The PDK used here is IHP SG13G2 with a modified .lib file: the timing, capacitance and power values were changed, while the .lef, .gds and wire RC files are unchanged. All results below are for the modified .lib, and differ from what the original PDK gives.

`config.mk`:
```
export PLATFORM = ihp-sg13g2
export DESIGN_NAME = pipelined_addsub
export DESIGN_NICKNAME = d
export VERILOG_FILES = /design/src/rtl/addsub_pkg.sv /design/src/rtl/addsub_stage.sv /design/src/rtl/pipelined_addsub.sv
export SDC_FILE = /design/constraint.sdc
export NUM_CORES = 1
export LEC_CHECK = 0
export ABC_AREA = 0
export BUFFER_PORTS_ARGS = -buffer_cell sg13g2_buf_2
export CORE_MARGIN = 20
export CORE_UTILIZATION = 40
export CTS_CLUSTER_DIAMETER = 60
export CTS_CLUSTER_SIZE = 5
export DETAILED_ROUTE_END_ITERATION = 10
export LIB_FILES = /design/modified/sg13g2_stdcell_typ_1p20V_25C.lib
export PLACE_DENSITY_LB_ADDON = 0.12
export SLEW_MARGIN = 20
export SYNTH_ARGS = -nofsm -noshare
export SYNTH_HDL_FRONTEND = slang
export SYNTH_SLANG_ARGS = --single-unit
```
`constraint.sdc`:
```
create_clock -name clk_i -period 3.85 [get_ports clk_i]
set_input_delay 0.1925 -clock clk_i [delete_from_list [all_inputs] [get_ports clk_i]]
set_output_delay 0.1925 -clock clk_i [all_outputs]
set_load 0.02 [all_outputs]
```
`src/rtl/addsub_pkg.sv`:
```
// addsub_pkg: shared mode encoding, default geometry and tag type for the pipelined adder/subtractor
package addsub_pkg;
    localparam int DEF_WIDTH  = 32;
    localparam int DEF_STAGES = 4;
    localparam int DEF_TAG_W  = 5;
    localparam int CW         = DEF_WIDTH / DEF_STAGES;
    typedef enum logic {MODE_ADD = 1'b0, MODE_SUB = 1'b1} mode_e;
    typedef logic [DEF_TAG_W-1:0] tag_t;
endpackage

```
`src/rtl/addsub_stage.sv`:
```
// addsub_stage: one chunk of the carry-pipelined adder with its carry, valid, mode and tag registers
//  en_i advances the stage, flush_i clears valid; a_i/b_i/carry_i feed the chunk adder,
//  sum_o/carry_o/msb_carry_o are the registered chunk result, the rest is registered sideband.
module addsub_stage
    import addsub_pkg::*;
#(
    parameter int CW_P  = 8,
    parameter int TAG_W = 5
) (
    input  logic             clk_i,
    input  logic             rst_i,
    input  logic             en_i,
    input  logic             flush_i,
    input  logic             valid_i,
    input  logic [CW_P-1:0]  a_i,
    input  logic [CW_P-1:0]  b_i,
    input  logic             carry_i,
    input  mode_e            mode_i,
    input  logic             signed_i,
    input  logic [TAG_W-1:0] tag_i,
    output logic             valid_o,
    output logic [CW_P-1:0]  sum_o,
    output logic             carry_o,
    output logic             msb_carry_o,
    output mode_e            mode_o,
    output logic             signed_o,
    output logic [TAG_W-1:0] tag_o
);
    logic [CW_P:0] full;
    logic          msb_carry;
    always_comb begin
        full      = {1'b0, a_i} + {1'b0, b_i} + {{CW_P{1'b0}}, carry_i};
        // carry into the chunk's top bit, recovered from that bit's sum
        msb_carry = a_i[CW_P-1] ^ b_i[CW_P-1] ^ full[CW_P-1];
    end
    always_ff @(posedge clk_i or posedge rst_i) begin
        if (rst_i) begin
            valid_o     <= 1'b0;
            sum_o       <= '0;
            carry_o     <= 1'b0;
            msb_carry_o <= 1'b0;
            mode_o      <= MODE_ADD;
            signed_o    <= 1'b0;
            tag_o       <= '0;
        end else begin
            valid_o <= ~flush_i & (en_i ? valid_i : valid_o);
            if (en_i) begin
                sum_o       <= full[CW_P-1:0];
                carry_o     <= full[CW_P];
                msb_carry_o <= msb_carry;
                mode_o      <= mode_i;
                signed_o    <= signed_i;
                tag_o       <= tag_i;
            end
        end
    end
endmodule

```
`src/rtl/pipelined_addsub.sv`:
```
// pipelined_addsub: STAGES-deep carry-pipelined two's-complement adder/subtractor with valid/ready
//  inputs : clk_i, rst_i (async, high), flush_i, valid_i, src1_i, src2_i, sub_i, signed_i, tag_i, ready_i
//  outputs: ready_o, valid_o, sum_o, carry_o, overflow_o, zero_o, tag_o
module pipelined_addsub
    import addsub_pkg::*;
#(
    parameter int WIDTH  = 32,
    parameter int STAGES = 4,
    parameter int TAG_W  = 5
) (
    input  logic             clk_i,
    input  logic             rst_i,
    input  logic             flush_i,
    input  logic             valid_i,
    output logic             ready_o,
    input  logic [WIDTH-1:0] src1_i,
    input  logic [WIDTH-1:0] src2_i,
    input  logic             sub_i,
    input  logic             signed_i,
    input  logic [TAG_W-1:0] tag_i,
    output logic             valid_o,
    input  logic             ready_i,
    output logic [WIDTH-1:0] sum_o,
    output logic             carry_o,
    output logic             overflow_o,
    output logic             zero_o,
    output logic [TAG_W-1:0] tag_o
);
    localparam int CHUNK_W = WIDTH / STAGES;
    logic advance;
    always_comb begin
        advance = ready_i | ~valid_o;
        ready_o = advance & ~flush_i;
    end
    // a_q/b_q: operands shifted down so the chunk for stage k sits at bit 0 (timed with stage k-1 output)
    // lo_q: finished low sum chunks shifted in from the top (timed with stage k output)
    for (genvar k = 0; k < STAGES; k++) begin : g
        logic [WIDTH-1:0]   a_q, b_q, lo_q;
        logic               cin, vin, sgin;
        mode_e              mdin;
        logic [TAG_W-1:0]   tin;
        logic [CHUNK_W-1:0] s;
        logic               v, c, m, sg;
        mode_e              md;
        logic [TAG_W-1:0]   t;
        if (k == 0) begin : g_in
            assign a_q  = src1_i;
            assign b_q  = sub_i ? ~src2_i : src2_i;
            assign lo_q = '0;
            assign cin  = sub_i;
            assign vin  = valid_i & ready_o;
            assign mdin = sub_i ? MODE_SUB : MODE_ADD;
            assign sgin = signed_i;
            assign tin  = tag_i;
        end else begin : g_sk
            always_ff @(posedge clk_i or posedge rst_i) begin
                if (rst_i) begin
                    a_q  <= '0;
                    b_q  <= '0;
                    lo_q <= '0;
                end else if (advance) begin
                    a_q  <= g[k-1].a_q >> CHUNK_W;
                    b_q  <= g[k-1].b_q >> CHUNK_W;
                    lo_q <= (g[k-1].lo_q >> CHUNK_W) | (WIDTH'(g[k-1].s) << (WIDTH - CHUNK_W));
                end
            end
            assign cin  = g[k-1].c;
            assign vin  = g[k-1].v;
            assign mdin = g[k-1].md;
            assign sgin = g[k-1].sg;
            assign tin  = g[k-1].t;
        end
        addsub_stage #(.CW_P(CHUNK_W), .TAG_W(TAG_W)) u_stage (
            .clk_i       (clk_i),
            .rst_i       (rst_i),
            .en_i        (advance),
            .flush_i     (flush_i),
            .valid_i     (vin),
            .a_i         (a_q[CHUNK_W-1:0]),
            .b_i         (b_q[CHUNK_W-1:0]),
            .carry_i     (cin),
            .mode_i      (mdin),
            .signed_i    (sgin),
            .tag_i       (tin),
            .valid_o     (v),
            .sum_o       (s),
            .carry_o     (c),
            .msb_carry_o (m),
            .mode_o      (md),
            .signed_o    (sg),
            .tag_o       (t)
        );
    end
    always_comb begin
        valid_o    = g[STAGES-1].v;
        sum_o      = (WIDTH'(g[STAGES-1].s) << (WIDTH - CHUNK_W)) | (g[STAGES-1].lo_q >> CHUNK_W);
        carry_o    = g[STAGES-1].c;
        tag_o      = g[STAGES-1].t;
        // flags only mean something for a live result, so they read 0 out of reset and between beats
        zero_o     = valid_o & (sum_o == '0);
        overflow_o = valid_o & (g[STAGES-1].sg ? (g[STAGES-1].m ^ g[STAGES-1].c)
                                               : (g[STAGES-1].md == MODE_SUB ? ~g[STAGES-1].c : g[STAGES-1].c));
    end
endmodule
```
`ihp-sg13g2_excerpts/config.mk`:
```
# From ihp-sg13g2/config.mk (excerpt)
# The design's config.mk overrides what is set with ?=.
export DONT_USE_CELLS += \
sg13g2_lgcp_1 \
sg13g2_sighold \
sg13g2_slgcp_1 \
sg13g2_dfrbp_2
export IO_PLACER_V ?= Metal2
export IO_PLACER_H ?= Metal3
export CORE_MARGIN ?= 17.5
export PLACE_DENSITY ?= 0.65
export MIN_ROUTING_LAYER    ?= Metal2
export MAX_ROUTING_LAYER    ?= Metal5
```
`ihp-sg13g2_excerpts/tech.lef`:
```
# From ihp-sg13g2/lef/sg13g2_tech.lef (excerpt)
LAYER Metal2
  TYPE ROUTING ;
  DIRECTION VERTICAL ;
  PITCH 0.48 ;
  WIDTH 0.20 ;
END Metal2
LAYER Metal3
  TYPE ROUTING ;
  DIRECTION HORIZONTAL ;
  PITCH 0.42 ;
  WIDTH 0.20 ;
END Metal3
LAYER Metal4
  TYPE ROUTING ;
  DIRECTION VERTICAL ;
  PITCH 0.48 ;
  WIDTH 0.20 ;
END Metal4
LAYER Metal5
  TYPE ROUTING ;
  DIRECTION HORIZONTAL ;
  PITCH 0.42 ;
  WIDTH 0.20 ;
END Metal5
# From ihp-sg13g2/lef/sg13g2_stdcell.lef (excerpt)
SITE CoreSite
  CLASS CORE ;
  SIZE 0.48 BY 3.78 ;
END CoreSite
```
`ihp-sg13g2_excerpts/setRC.tcl`:
```
# From ihp-sg13g2/setRC.tcl (excerpt)
# kohm/um and pF/um, for estimates until the routed wires are extracted.
set_layer_rc -layer Metal2 -resistance 2.53519E-03 -capacitance 1.69121E-04
set_layer_rc -layer Metal3 -resistance 1.54329E-03 -capacitance 1.82832E-04
set_layer_rc -layer Metal4 -resistance 6.31424E-04 -capacitance 1.66454E-04
set_layer_rc -layer Metal5 -resistance 6.84051E-04 -capacitance 8.57431E-05
set_wire_rc -signal -resistance 2.07259E-03 -capacitance 1.73072E-04
set_wire_rc -clock -resistance 2.48603E-03 -capacitance 1.44812E-04
```
`ihp-sg13g2_excerpts/modified/cells.lib`:
```
/* modified .lib: these are not the original PDK's values */
/* An excerpt, not the whole library; the values are the modified ones that the flow read. It holds,
   for a selection of cell families, the type with the most instances after synthesis of run 1. Some
   cells of the worst setup path after layout of run 1 are included. Delay tables are given for some
   arcs of that path, cut to the rows and columns near its slews and loads. Where several tables fit
   an arc's edges, the slowest sets its delay; tables that set no delay on this path are left out.
   The other tables are samples, cut to their first index points. Everything else is left out. */
/* /design/modified/sg13g2_stdcell_typ_1p20V_25C.lib (modified) */
library (sg13g2_stdcell_typ_1p20V_25C) {
  delay_model : table_lookup;
  capacitive_load_unit (1,pf);
  leakage_power_unit : "1pW";
  time_unit : "1ns";
  voltage_unit : "1V";
  nom_voltage : 1.2;
  power_lut_template (POWER_7x7ds1) {
    variable_1 : input_transition_time;
    variable_2 : total_output_net_capacitance;
  }
  lu_table_template (TIMING_DELAY_7x7ds1) {
    variable_1 : input_net_transition;
    variable_2 : total_output_net_capacitance;
  }
  power_lut_template (passive_POWER_7x1ds1) {
    variable_1 : input_transition_time;
  }
  cell (sg13g2_a21oi_1) {
    area : 9.072;
    cell_leakage_power : 62.9624;
    pin (Y) {
      direction : "output";
      function : "!((A1*A2)+B1)";
      timing () {
        related_pin : "A1";
        timing_sense : negative_unate;
        timing_type : combinational;
        cell_rise (TIMING_DELAY_7x7ds1) {
          index_1 ("0.0186, 0.0966");
          index_2 ("0.001, 0.0234");
          values ( \
            "0.0253315, 0.0964996", \
            "0.0392298, 0.114027" \
          );
        }
      }
    }
    pin (A1) {
      direction : "input";
      capacitance : 0.00295364;
    }
    pin (A2) {
      direction : "input";
      capacitance : 0.0029885;
    }
    pin (B1) {
      direction : "input";
      capacitance : 0.00282072;
    }
  }
  cell (sg13g2_and2_1) {
    area : 9.072;
    cell_leakage_power : 86.6943;
    pin (X) {
      direction : "output";
      function : "(A*B)";
      timing () {
        related_pin : "A";
        timing_sense : positive_unate;
        timing_type : combinational;
        cell_rise (TIMING_DELAY_7x7ds1) {
          index_1 ("0.0186, 0.0966");
          index_2 ("0.001, 0.0234, 0.039");
          values ( \
            "0.0391155, 0.0796984, 0.105483", \
            "0.0581074, 0.0992645, 0.125004" \
          );
        }
      }
    }
    pin (A) {
      direction : "input";
      capacitance : 0.00213575;
    }
    pin (B) {
      direction : "input";
      capacitance : 0.00213034;
    }
  }
  cell (sg13g2_buf_1) {
    area : 7.2576;
    cell_leakage_power : 103.698;
    pin (X) {
      direction : "output";
      function : "A";
      timing () {
        related_pin : "A";
        timing_sense : positive_unate;
        timing_type : combinational;
        cell_rise (TIMING_DELAY_7x7ds1) {
          index_1 ("0.0186, 0.0966, 0.174");
          index_2 ("0.0234, 0.039, 0.0648");
          values ( \
            "0.0795673, 0.109635, 0.159265", \
            "0.102967, 0.133084, 0.182636", \
            "0.117838, 0.147897, 0.197533" \
          );
        }
      }
    }
    pin (A) {
      direction : "input";
      capacitance : 0.00210495;
    }
  }
  cell (sg13g2_dfrbpq_1) {
    area : 48.9888;
    cell_leakage_power : 505.411;
    pin (Q) {
      direction : "output";
      function : "IQ";
      timing () {
        related_pin : "CLK";
        timing_sense : non_unate;
        timing_type : rising_edge;
        cell_rise (TIMING_DELAY_7x7ds1) {
          index_1 ("0.0186, 0.0966");
          index_2 ("0.001, 0.0234, 0.039");
          values ( \
            "0.131302, 0.186107, 0.222492", \
            "0.162862, 0.21815, 0.254633" \
          );
        }
      }
    }
    pin (CLK) {
      direction : "input";
      capacitance : 0.00274198;
      internal_power () {
        rise_power (passive_POWER_7x1ds1) {
          index_1 ("0.0186, 0.0966");
          values ( \
            "0.00938978, 0.00906142" \
          );
        }
      }
    }
    pin (D) {
      direction : "input";
      capacitance : 0.00140542;
    }
    pin (RESET_B) {
      direction : "input";
      capacitance : 0.00503579;
    }
    ff (IQ,IQN) {
      clear : "RESET_B'";
      clocked_on : "CLK";
      next_state : "D";
    }
  }
  cell (sg13g2_inv_1) {
    area : 5.4432;
    cell_leakage_power : 38.432;
    pin (Y) {
      direction : "output";
      function : "!(A)";
      timing () {
        related_pin : "A";
        timing_sense : negative_unate;
        timing_type : combinational;
        cell_rise (TIMING_DELAY_7x7ds1) {
          index_1 ("0.0186, 0.0966, 0.174");
          index_2 ("0.001, 0.0234, 0.039");
          values ( \
            "0.0172743, 0.0713134, 0.107635", \
            "0.0334601, 0.106998, 0.144767", \
            "0.0415458, 0.135265, 0.177439" \
          );
        }
      }
    }
    pin (A) {
      direction : "input";
      capacitance : 0.00278143;
    }
  }
  cell (sg13g2_mux2_1) {
    area : 18.144;
    cell_leakage_power : 152.73;
    pin (X) {
      direction : "output";
      function : "(!S*A0)+(S*A1)";
      timing () {
        related_pin : "S";
        timing_sense : negative_unate;
        timing_type : combinational;
        when : "(A0 * !A1)";
        cell_fall (TIMING_DELAY_7x7ds1) {
          index_1 ("0.0966, 0.174");
          index_2 ("0.001, 0.0234, 0.039");
          values ( \
            "0.132434, 0.183258, 0.211169", \
            "0.148815, 0.199548, 0.227574" \
          );
        }
      }
      internal_power () {
        related_pin : "S";
        rise_power (POWER_7x7ds1) {
          index_1 ("0.0186, 0.0966, 0.174");
          index_2 ("0.001, 0.0234, 0.039");
          values ( \
            "0.00626297, 0.00652559, 0.00654456", \
            "0.00619995, 0.00644924, 0.00648954", \
            "0.00617842, 0.00637886, 0.00642137" \
          );
        }
      }
    }
    pin (A0) {
      direction : "input";
      capacitance : 0.00250249;
    }
    pin (A1) {
      direction : "input";
      capacitance : 0.00259615;
    }
    pin (S) {
      direction : "input";
      capacitance : 0.00454528;
    }
  }
  cell (sg13g2_nand2_1) {
    area : 7.2576;
    cell_leakage_power : 71.4961;
    pin (Y) {
      direction : "output";
      function : "!(A*B)";
      timing () {
        related_pin : "A";
        timing_sense : negative_unate;
        timing_type : combinational;
        cell_rise (TIMING_DELAY_7x7ds1) {
          index_1 ("0.0186, 0.0966");
          index_2 ("0.001, 0.0234");
          values ( \
            "0.0197647, 0.0755685", \
            "0.0380239, 0.112676" \
          );
        }
      }
    }
    pin (A) {
      direction : "input";
      capacitance : 0.00268391;
    }
    pin (B) {
      direction : "input";
      capacitance : 0.00276965;
    }
  }
  cell (sg13g2_nor2_1) {
    area : 7.2576;
    cell_leakage_power : 46.4372;
    pin (Y) {
      direction : "output";
      function : "!(A+B)";
    }
    pin (A) {
      direction : "input";
      capacitance : 0.00234132;
    }
    pin (B) {
      direction : "input";
      capacitance : 0.00224768;
    }
  }
  cell (sg13g2_nor2b_1) {
    area : 9.072;
    pin (Y) {
      direction : "output";
      function : "!(A+!B_N)";
      timing () {
        related_pin : "B_N";
        timing_sense : positive_unate;
        timing_type : combinational;
        cell_rise (TIMING_DELAY_7x7ds1) {
          index_1 ("0.0186, 0.0966");
          index_2 ("0.0234, 0.039");
          values ( \
            "0.107695, 0.155287", \
            "0.125602, 0.17334" \
          );
        }
      }
    }
    pin (A) {
      direction : "input";
      capacitance : 0.00225108;
    }
    pin (B_N) {
      direction : "input";
      capacitance : 0.00174477;
    }
  }
  cell (sg13g2_o21ai_1) {
    area : 9.072;
    cell_leakage_power : 93.7136;
    pin (Y) {
      direction : "output";
      function : "!((A1+A2)*B1)";
      timing () {
        related_pin : "A1";
        timing_sense : negative_unate;
        timing_type : combinational;
        cell_rise (TIMING_DELAY_7x7ds1) {
          index_1 ("0.0186, 0.0966");
          index_2 ("0.001, 0.0234, 0.039");
          values ( \
            "0.062831, 0.210209, 0.311125", \
            "0.0896274, 0.24067, 0.341852" \
          );
        }
      }
    }
    pin (A1) {
      direction : "input";
      capacitance : 0.00273096;
    }
    pin (A2) {
      direction : "input";
      capacitance : 0.00270589;
    }
    pin (B1) {
      direction : "input";
      capacitance : 0.0025998;
    }
  }
  cell (sg13g2_or2_1) {
    area : 9.072;
    cell_leakage_power : 64.3412;
    pin (X) {
      direction : "output";
      function : "(A+B)";
      timing () {
        related_pin : "A";
        timing_sense : positive_unate;
        timing_type : combinational;
        cell_rise (TIMING_DELAY_7x7ds1) {
          index_1 ("0.0186, 0.0966, 0.174");
          index_2 ("0.001, 0.0234, 0.039");
          values ( \
            "0.0366384, 0.0795216, 0.107753", \
            "0.0607948, 0.104018, 0.132284", \
            "0.0763731, 0.120162, 0.148401" \
          );
        }
      }
    }
    pin (A) {
      direction : "input";
      capacitance : 0.00246875;
    }
    pin (B) {
      direction : "input";
      capacitance : 0.00229712;
    }
  }
  cell (sg13g2_xnor2_1) {
    area : 14.5152;
    cell_leakage_power : 148.023;
    pin (Y) {
      direction : "output";
      function : "!(A^B)";
      timing () {
        related_pin : "A";
        timing_sense : non_unate;
        timing_type : combinational;
        cell_rise (TIMING_DELAY_7x7ds1) {
          index_1 ("0.0186, 0.0966");
          index_2 ("0.001, 0.0234, 0.039");
          values ( \
            "0.0293739, 0.100664, 0.149227", \
            "0.0442464, 0.118035, 0.166795" \
          );
        }
      }
      internal_power () {
        related_pin : "B";
        rise_power (POWER_7x7ds1) {
          index_1 ("0.0186, 0.0966, 0.174");
          index_2 ("0.001, 0.0234");
          values ( \
            "0.00445461, 0.0044361", \
            "0.00426578, 0.00435407", \
            "0.00426891, 0.00436187" \
          );
        }
      }
    }
    pin (A) {
      direction : "input";
      capacitance : 0.00517205;
    }
    pin (B) {
      direction : "input";
      capacitance : 0.00468125;
    }
  }
}
```
The following results are with the modified .lib, not the original.
# Cells and area after synthesis of run 1, for the excerpt's cell types
# synth_cell_usage
cell,count,area_um2
dfrbpq_1,213,10434.6
mux2_1,150,2721.6
nand2_1,74,537.1
xnor2_1,71,1030.6
o21ai_1,65,589.7
a21oi_1,49,444.5
buf_1,40,290.3
nor2_1,35,254.0
or2_1,13,117.9
inv_1,11,59.9
nor2b_1,10,90.7
and2_1,5,45.4
other types (22),97,1329.9
total,833,17946.2

# Slew, load and delay along the final worst setup path of run 1
# Extracted parasitics: loads include the wires, and delays are computed at the effective capacitance, not at the whole load.
# layout_launch
path_kind,register -> register
launch_clock_arrival_ns,0.1936
# layout_arcs
cell,pins,edges,input_wire_delay_ns,input_transition_ns,load_pF,arc_delay_ns,out_arrival_ns
dfrbpq_1,CLK to Q,rise to rise,0.0000,0.0147,0.0164,0.1672,0.3608
nor2b_1,B_N to Y,rise to rise,0.0001,0.0625,0.0269,0.1284,0.4893
buf_1,A to X,rise to rise,0.0004,0.1233,0.0281,0.1167,0.6064
buf_1,A to X,rise to rise,0.0008,0.0836,0.0417,0.1340,0.7411
buf_1,A to X,rise to rise,0.0009,0.1208,0.0326,0.1252,0.8672
buf_1,A to X,rise to rise,0.0004,0.0958,0.0364,0.1272,0.9948
buf_1,A to X,rise to rise,0.0010,0.1061,0.0339,0.1249,1.1207
buf_1,A to X,rise to rise,0.0003,0.0993,0.0367,0.1289,1.2498
mux2_1,S to X,rise to fall,0.0003,0.1069,0.0040,0.1413,1.3914
# layout_capture
arrival_time_ns,1.3915
t_required_ns,3.9430
path_slack_ns,2.5515

The following results are with the modified .lib, not the original.
==> flow_metrics.py, run 1 <==
metrics = {
    "floorplanning": {
        "core_area_mm2": 0.0439,
        "die_w_um": 252,
        "nWellTaps": 0,
        "fp-row-count": 55,
        "pin_count": 118,
        "die-area_mm2": 0.0634,
        "start_util_pct": 40.9,
        "die_h_um": 252,
    },
    "finish": {
        "antennaDiodeCount": 0,
        "drive_above_1_share_pct": 17.6,
        "stdcell_count": 1046,
        "area_delta_synth_final_pct": 19.8,
        "final_core_util_pct": 49.0,
        "layout_commonest_cell": "dfrbpq_1",
        "layout_common_cells": "213 x dfrbpq_1, 150 x mux2_1, 117 x buf_2",
        "layout.nets": 1115,
        "stdcell_area_mm2": 0.0215,
    },
    "routing": {
        "detail_route.wl_per_cell_um": 28.0,
        "drc": 0,
        "first_pass_iters": 4,
        "vias": 6202,
        "routed_wirelength_mm": 29.3,
        "viasPerCell": 5.93,
        "drtIter0Drc": 197,
        "ant_nets": 0,
    },
    "global_route": {
        "grt_use_total_pct": 6.21,
        "grt_max_degree": 9,
        "grt_pass1_wl_mm": 45.7,
        "grt_pass1_vias": 6861,
        "globalRouteOverflowTotal": 0,
        "antenna_found_initial": 0,
    },
    "timing": {
        "holdWs_ns": 0.101,
        "tns_ns": 0,
        "skew_ns": 0.00425,
        "relSlewSlack_pct": 91.5,
        "worst_pin_slew_ns": 0.214,
        "drv_fanout": 0,
        "setup_viol": 0,
        "min_period_ns": 1.30,
        "rsz0062_at_grt": "no",
        "drv_slew": 0,
        "fmax_mhz": 770,
        "hold_viol": 0,
        "finalCritPeriodShare_pct": 33.7,
    },
    "place": {
        "gp_congestion": 0.510,
        "dp_cells": 984,
        "placedInstanceArea_mm2": 0.0191,
        "post-dp-hpwl_mm": 22.8,
        "port-buffer-count": 117,
    },
    "setup_path": {
        "startpoint": "g[3].u_stage.valid_o",
        "critPathCaptureType": "flop",
        "worst_ep_required_time_ns": 3.94,
        "path_max_fanout": 8,
        "crit_type": "reg2reg",
        "reg2reg_slack_ns": 2.55,
        "r2r_cells": 8,
        "cp-start-kind": "flop",
        "cp_data_arrival_time_ns": 1.39,
        "worstReg2RegEnd": "g[2].a_q[3]",
        "r2r-start": "g[3].u_stage.valid_o",
    },
    "synth": {
        "yosysSeqAreaShare_pct": 58.1,
        "yosysWarningCount": 1,
        "synth_area_mm2": 0.0179,
        "synth.distinct_cells": 34,
        "synth_nets": 909,
        "synthFlopType": "dfrbpq_1",
        "syn_avg_cell_area_um2": 21.5,
        "ys_ff_latch": 213,
        "netlist_instances": 833,
    },
    "power": {
        "p_seq_share_pct": 48.7,
        "netSwitchingFraction_pct": 19.2,
        "p_switching_mw": 1.22,
        "p_leak_nw": 1010,
        "powerDensity_mw_per_mm2": 295,
        "ir_drop_v": 0.00319,
        "clkPwrFrac_pct": 42.4,
        "combPwrFrac_pct": 8.9,
        "power.internal_mw": 5.12,
    },
    "clock_network": {
        "ctsHoldBuffers": 0,
        "clock_path_buffers": 3,
        "cts_buffers": 53,
        "clkTransAtPathRegs_ns": 0.01,
        "clk_latency_ns": 0.20,
        "post_cts_resized": 0,
        "cts_root_buffer": "buf_8",
        "post-cts-setup-buffer-count": 0,
        "cts_num_sinks": 213,
        "htreeDepth": 3,
        "cts_tree": "built",
    },
    "status": {
        "status": "finished, final reports clean",
    },
    "min_path": {
        "whs_endpoint": "g[0].u_stage.valid_o",
        "hold_path.startpoint": "flush_i",
        "hold_path.class": "in2reg",
        "hold_depth": 2,
    },
    "job": {
        "cap_viol_max_count": 0,
    },
}
## worst max-delay path, stage by stage, from the launching register on
cell and delay [ns]:
dfrbpq_1 0.17, nor2b_1 0.13, buf_1 0.12, buf_1 0.13, buf_1 0.13, buf_1 0.13, buf_1 0.12, buf_1 0.13
mux2_1 0.14
## cells by family (layout without fill, tap and decap cells)
family / Yosys count / count (layout) / share of synthesized area [%]
and+or+nand+nor: 175 / 175 / 8.14
buffers and inverters: 62 / 275 / 3.37
xor gates and xnor gates: 92 / 92 / 7.44
DFF: 213 / 213 / 58.1
muxes: 150 / 150 / 15.2
AOI/OAI and AO/OA: 141 / 141 / 7.74
## power by group through the flow
stage	registers (mW)	clock network, mW	logic, mW
5_1_grt	3.13	2.81	0.636
3_3_place_gp	3.11	0	0.573
2_1_floorplan	3.12	0	0.311
6_report	3.09	2.69	0.563
4_1_cts	3.10	2.72	0.579
3_5_place_dp	3.11	0	0.577
## stage by stage
stage          worst slack [ns]  power [mW]
3_3_place_gp               2.52        3.68
5_1_grt                    2.43        6.58
3_5_place_dp               2.49        3.68
4_1_cts                    2.53        6.40
2_1_floorplan             0.557        3.44
6_report                   2.55        6.34
## layer usage
layer   GRT usage [%]  vias to the layer above  wire length [um]
Metal3           11.3                       21             14500
Metal4              0                        0                89
Metal1              -                     3462                 -
Metal5              0                        -                 0
Metal2           13.7                     2719             14700
## state kept, by name, indices dropped and copies added (netlist names)
name                   cells
g.lo_q                    48
g.a_q                     48
g.u_stage.valid_o          4
g.u_stage.carry_o          4
g.u_stage.mode_o           4
g.u_stage.tag_o           20
g.u_stage.sum_o           32
g.u_stage.signed_o         4
g.u_stage.msb_carry_o      1
g.b_q                     48
## worst max-delay path by stage
stage | end | slack, ns | cells past startpoint
4_1_cts | g[2].a_q[3] | 2.53 | 8
6_report | g[2].a_q[3] | 2.55 | 8
5_1_grt | g[2].a_q[3] | 2.43 | 8
2_1_floorplan | g[0].u_stage.carry_o | 0.56 | 1
3_3_place_gp | g[2].lo_q[27] | 2.52 | 9
3_5_place_dp | g[2].a_q[3] | 2.49 | 9
## layout make-up
type	instances	area, um^2
multi-input combinational	558	6910
sequential	213	10400
inverter	12	67.1
clock buffer	57	2390
timing repair buffer	201	1670
clock inverter	5	30.8
fill	2437	22400
## Yosys cell counts, drive strengths merged, types with 9 or more instances
cell | instances | area [um^2]
nor4 | 9 | 98.0
xnor2 | 71 | 1030
dfrbpq | 213 | 10400
xor2 | 21 | 305
mux2 | 150 | 2720
nor2 | 35 | 254
nor2b | 10 | 90.7
a21o | 16 | 203
nand2 | 75 | 548
o21ai | 65 | 590
buf | 50 | 537
or2 | 13 | 118
a21oi | 51 | 474
inv | 12 | 67.1
Power figures use the tool's default switching activity.
==> inputs of run 2 (changes only) <==
clock period = 1.3 ns   (was 3.85 ns; I/O delays follow)
The following results are with the modified .lib, not the original.
==> run 2 against run 1 <==
Sequential cell count stayed put; largest cell class unchanged; clock skew is 0.0019 ns higher; highest routed layer unchanged; combinational power grew to 3.1 times the previous value; sequential share of layout area is 1.9 points lower.
==> flow_metrics.py, run 2 (synthesis gave the netlist of run 1 again) <==
metrics = {
    "status": {
        "status": "finished, final reports clean",
    },
    "place": {
        "port-buffer-count": 117,
        "post-dp-hpwl_mm": 23.0,
        "gp_congestion": 0.509,
        "dp_cells": 998,
        "placedInstanceArea_mm2": 0.0193,
    },
    "clock_network": {
        "cts_num_sinks": 213,
        "clk_latency_ns": 0.20,
        "clkTransAtPathRegs_ns": 0.02,
        "cts_buffers": 53,
        "cts_tree": "built",
        "htreeDepth": 3,
        "post_cts_resized": 0,
        "clock_path_buffers": 3,
        "cts_root_buffer": "buf_8",
    },
    "min_path": {
        "whs_endpoint": "g[1].b_q[20]",
        "hold_path.class": "in2reg",
        "hold_path.startpoint": "src2_i[28]",
        "hold_depth": 3,
    },
    "job": {
        "cap_viol_max_count": 0,
    },
    "global_route": {
        "grt_use_total_pct": 6.43,
        "grt_pass1_vias": 7088,
        "grt_max_degree": 9,
        "globalRouteOverflowTotal": 0,
        "grt_pass1_wl_mm": 47.3,
        "antenna_found_initial": 0,
    },
    "floorplanning": {
        "fp-row-count": 55,
        "nWellTaps": 0,
        "die-area_mm2": 0.0634,
        "start_util_pct": 40.9,
        "die_h_um": 252,
        "core_area_mm2": 0.0439,
        "pin_count": 118,
        "die_w_um": 252,
    },
    "routing": {
        "detail_route.wl_per_cell_um": 27.5,
        "first_pass_iters": 4,
        "drtIter0Drc": 227,
        "ant_nets": 0,
        "vias": 6428,
        "routed_wirelength_mm": 30.3,
        "drc": 0,
        "viasPerCell": 5.84,
    },
    "setup_path": {
        "path_max_fanout": 8,
        "r2r-start": "g[3].u_stage.valid_o",
        "cp_data_arrival_time_ns": 1.26,
        "worst_ep_required_time_ns": 1.40,
        "reg2reg_slack_ns": 0.14,
        "r2r_cells": 7,
        "path_cells": "nor2b_1, buf_8, buf_1, buf_1, nand2_1, a21oi_1, dlygate4sd3_1",
        "cp-start-kind": "flop",
        "crit_type": "reg2reg",
        "cpPeakStageDelay_ns": 0.24,
        "worstReg2RegEnd": "g[0].u_stage.valid_o",
        "critPathCaptureType": "flop",
        "crit_slowest_cell": "dlygate4sd3_1",
        "cpMostUsedCell": "buf_1",
    },
    "finish": {
        "antennaDiodeCount": 0,
        "reg_top3": "g.a_q (48), g.b_q (48), g.lo_q (48)",
        "layout.nets": 1171,
        "layout_common_cells": "213 x dfrbpq_1, 150 x mux2_1, 132 x buf_2",
        "fill_cells": 2368,
        "final_core_util_pct": 51.0,
        "area_delta_synth_final_pct": 24.7,
        "multi_input_area_mm2": 0.00691,
        "seq_area_mm2": 0.0104,
        "drive_above_1_share_pct": 18.6,
        "layout_commonest_cell": "dfrbpq_1",
        "stdcell_area_mm2": 0.0224,
        "stdcell_count": 1101,
    },
    "timing": {
        "worst_pin_slew_ns": 0.274,
        "relSlewSlack_pct": 89.1,
        "hold_viol": 0,
        "min_period_ns": 1.16,
        "tns_ns": 0,
        "rsz0062_at_grt": "no",
        "fmax_mhz": 862,
        "setup_viol": 0,
        "drv_slew": 0,
        "finalCritPeriodShare_pct": 89.3,
        "skew_ns": 0.00620,
        "drv_fanout": 0,
    },
    "power": {
        "powerDensity_mw_per_mm2": 846,
        "p_switching_mw": 3.64,
        "ir_drop_v": 0.0232,
        "clkPwrFrac_pct": 42.5,
        "p_leak_nw": 998,
        "p_total_mw": 18.9,
        "netSwitchingFraction_pct": 19.2,
        "combPwrFrac_pct": 9.2,
        "power.internal_mw": 15.3,
        "p_seq_share_pct": 48.3,
    },
}
## run 2: changes by cell type in the layout (fill, tap and decap cells not counted), sizes merged
cell         delta
dlygate4sd3    +42
inv             -2
buf            +15
## run 2: how the worst max path moves through the flow
stage                                     from                   end  slack (ns)  cells after the start
after floorplan                          rst_i  g[0].u_stage.carry_o        0.31                      1
after global placement                   sub_i  g[0].u_stage.carry_o        0.29                     10
after detailed placement                 sub_i  g[0].u_stage.carry_o        0.25                     10
after CTS                 g[3].u_stage.valid_o  g[0].u_stage.valid_o        0.11                      7
after global routing      g[3].u_stage.valid_o  g[0].u_stage.valid_o        0.03                      7
final                     g[3].u_stage.valid_o  g[0].u_stage.valid_o        0.14                      7
## run 2: worst max-delay path, delay by kind of cell (launching register included)
kind | cells | cell delay, ns
buffers and inverters | 4 | 0.56
and+or+nand+nor | 2 | 0.29
DFF | 1 | 0.17
AOI/OAI and AO/OA | 1 | 0.03
## run 2: repair_timing
action / in CTS / in global routing
hold buffers: 35 / 7
hold endpoints to repair: 37 / 7
setup buffers: 0 / 0
## run 2: layer usage
metal   track usage (%)  wire, um  up-vias
Metal5                0         0        -
Metal4                0        39        0
Metal3             11.1     14500       18
Metal2             14.9     15800     2833
Metal1                -         -     3577
## run 2: power by group through the flow
| stage | registers [mW] | logic (mW) | clock network, mW |
|---|---|---|---|
| final | 9.13 | 1.75 | 8.04 |
| after global routing | 9.27 | 1.97 | 8.41 |
| after CTS | 9.17 | 1.78 | 8.14 |
| after detailed placement | 9.20 | 1.71 | 0 |
| after global placement | 9.20 | 1.69 | 0 |
| after floorplan | 9.18 | 0.923 | 0 |
## run 2: through the flow
step	worst slack [ns]	hold slack (ns)
floorplan	0.309	0.103
detailed placement	0.246	0.165
CTS	0.109	0.0000722
global placement	0.289	0.164
global route	0.0316	0.000803
finish	0.140	0.0175
## run 2: final cells by class
| type | count | share of cell area, % |
|---|---|---|
| clock inverter | 3 | 0.0811 |
| sequential | 213 | 46.6 |
| multi-input combinational | 558 | 30.9 |
| clock buffer | 58 | 10.8 |
| timing repair buffer | 257 | 11.3 |
| inverter | 12 | 0.324 |
==> inputs of run 3 (changes only) <==
CAP_MARGIN = 15   (was unset)
SYNTH_HIERARCHICAL = 1   (was unset)
The following results are with the modified .lib, not the original.
==> run 3 against run 2 <==
Clock power shrank 1%; critical path depth shrank 3; cell count shrank 2.0%; die area grew 0.33%; global-route usage grew 0.15 points; worst hold slack gained 0.00067 ns; register-to-register slack gained 0.20 ns; core utilization is essentially flat; synthesized cell count shrank 4.0%; via count grew 2.0%; clock-buffer cell count shrank 1; critical path type is now reg2out; highest routed layer unchanged.
==> flow_metrics.py, run 3 <==
metrics = {
    "status": {
        "status": "finished, final reports clean",
    },
    "power": {
        "netSwitchingFraction_pct": 19.1,
        "p_seq_share_pct": 48.3,
        "combPwrFrac_pct": 9.3,
        "p_switching_mw": 3.59,
        "clkPwrFrac_pct": 42.4,
        "powerDensity_mw_per_mm2": 835,
        "p_leak_nw": 999,
        "p_total_mw": 18.7,
        "ir_drop_v": 0.0144,
        "power.internal_mw": 15.2,
    },
    "finish": {
        "layout.nets": 1151,
        "fill_cells": 2372,
        "layout_commonest_cell": "dfrbpq_1",
        "layout_common_cells": "213 x dfrbpq_1, 172 x mux2_1, 126 x buf_2",
        "stdcell_area_mm2": 0.0224,
        "drive_above_1_share_pct": 17.1,
        "antennaDiodeCount": 0,
        "multi_input_area_mm2": 0.00696,
        "seq_area_mm2": 0.0104,
        "final_core_util_pct": 51.0,
        "reg_top3": "g.a_q (48), g.b_q (48), g.lo_q (48)",
        "area_delta_synth_final_pct": 24.5,
    },
    "clock_network": {
        "clk_latency_ns": 0.20,
        "cts_tree": "built",
        "clock_path_buffers": 3,
        "post_cts_resized": 0,
        "clkTransAtPathRegs_ns": 0.01,
        "cts_buffers": 52,
        "cts_num_sinks": 213,
        "htreeDepth": 3,
        "cts_root_buffer": "buf_8",
    },
    "floorplanning": {
        "die_w_um": 252,
        "die-area_mm2": 0.0636,
        "core_area_mm2": 0.0440,
        "nWellTaps": 0,
        "pin_count": 118,
        "die_h_um": 252,
        "fp-row-count": 55,
        "start_util_pct": 40.9,
    },
    "global_route": {
        "grt_use_total_pct": 6.58,
        "grt_max_degree": 9,
        "globalRouteOverflowTotal": 0,
        "grt_pass1_vias": 7236,
        "antenna_found_initial": 0,
        "grt_pass1_wl_mm": 49.2,
    },
    "timing": {
        "skew_ns": 0.00518,
        "tns_ns": 0,
        "finalCritPeriodShare_pct": 74.8,
        "fmax_mhz": 1030,
        "min_period_ns": 0.972,
        "drv_fanout": 0,
        "worst_pin_slew_ns": 0.214,
        "relSlewSlack_pct": 91.5,
        "drv_slew": 0,
        "holdWs_ns": 0.0182,
        "rsz0062_at_grt": "no",
        "hold_viol": 0,
        "setup_viol": 0,
    },
    "synth": {
        "netlist_instances": 800,
        "syn_avg_cell_area_um2": 22.5,
        "synth_area_mm2": 0.0180,
        "yosysWarningCount": 7,
        "synth_nets": 876,
    },
    "routing": {
        "wirelength_metal2_mm": 16.4,
        "drc": 0,
        "detail_route.wl_per_cell_um": 29.1,
        "first_pass_iters": 4,
        "viasPerCell": 6.08,
        "ant_nets": 0,
        "metal3_length_mm": 14.9,
        "routed_wirelength_mm": 31.4,
        "wl_metal4_um": 117,
        "drtIter0Drc": 264,
        "vias": 6555,
    },
    "setup_path": {
        "worst_ep_required_time_ns": 1.24,
        "cp_data_arrival_time_ns": 0.91,
        "path_max_fanout": 3,
        "cp-start-kind": "flop",
        "critPathCaptureType": "output port",
        "crit_type": "reg2out",
    },
    "min_path": {
        "hold_path.class": "in2reg",
    },
    "place": {
        "gp_congestion": 0.534,
        "port-buffer-count": 117,
        "post-dp-hpwl_mm": 23.7,
        "placedInstanceArea_mm2": 0.0192,
    },
    "job": {
        "cap_viol_max_count": 0,
    },
}
## run 3: power groups by stage
stage                     Clock, mW  Sequential, mW  Combinational (mW)
after floorplan                   0            9.06               0.904
after global placement            0            9.11                1.65
after detailed placement          0            9.11                1.67
after CTS                      8.04            9.09                1.76
after global routing           8.33            9.18                1.94
final                          7.95            9.06                1.73
## run 3: stage by stage
step                      setup WS [ns]  cells
final                             0.328   1079
after global routing              0.200   1079
after CTS                         0.276   1078
after detailed placement          0.295    969
after global placement            0.321    969
after floorplan                  0.0435    800
## run 3: worst max-delay path: stages, from the launching register on
cell and delay, ns:
dfrbpq_1 0.16, nor4_1 0.15, nand4_1 0.21, nor4_1 0.10, buf_2 0.09
## run 3: area by class of cell
type	count	share of cell area, %
repair buffers	252	11.3
inverters	22	0.542
clock buffers	57	10.6
multi-input cells	534	31.0
clock inverters	1	0.0323
flip-flops and latches	213	46.5
## run 3: path summary, 6_finish.rpt
| kind | startpoint | end | slack, ns | depth (start not counted) |
|---|---|---|---|---|
| max reg2reg | g[2].u_stage/carry_o | g[3].u_stage/sum_o[7] | 0.34 | 6 |
| min in group asynchronous | rst_i | g[0].u_stage/sum_o[0] | 0.15 | 2 |
| min reg2reg | g[1].b_q[11] | g[1].b_q[11] | 0.21 | 2 |
| max in group asynchronous | rst_i | g[3].lo_q[26] | 0.80 | 4 |
| max | g[3].lo_q[27] | zero_o | 0.33 | 4 |
| min | src1_i[30] | g[1].a_q[22] | 0.02 | 2 |
## run 3: timing repair
action	4_1_cts	5_1_grt
hold buffers	51	1
setup buffers	0	0
endpoints found under the hold margin	54	1
## run 3: routing by layer
layer / track usage [%] / part of all wire (%) / vias up
Metal5: 0 / 0 / -
Metal4: 0.0678 / 0.37 / 0
Metal3: 11.3 / 47 / 20
Metal2: 15.4 / 52 / 2976
Metal1: - / - / 3559
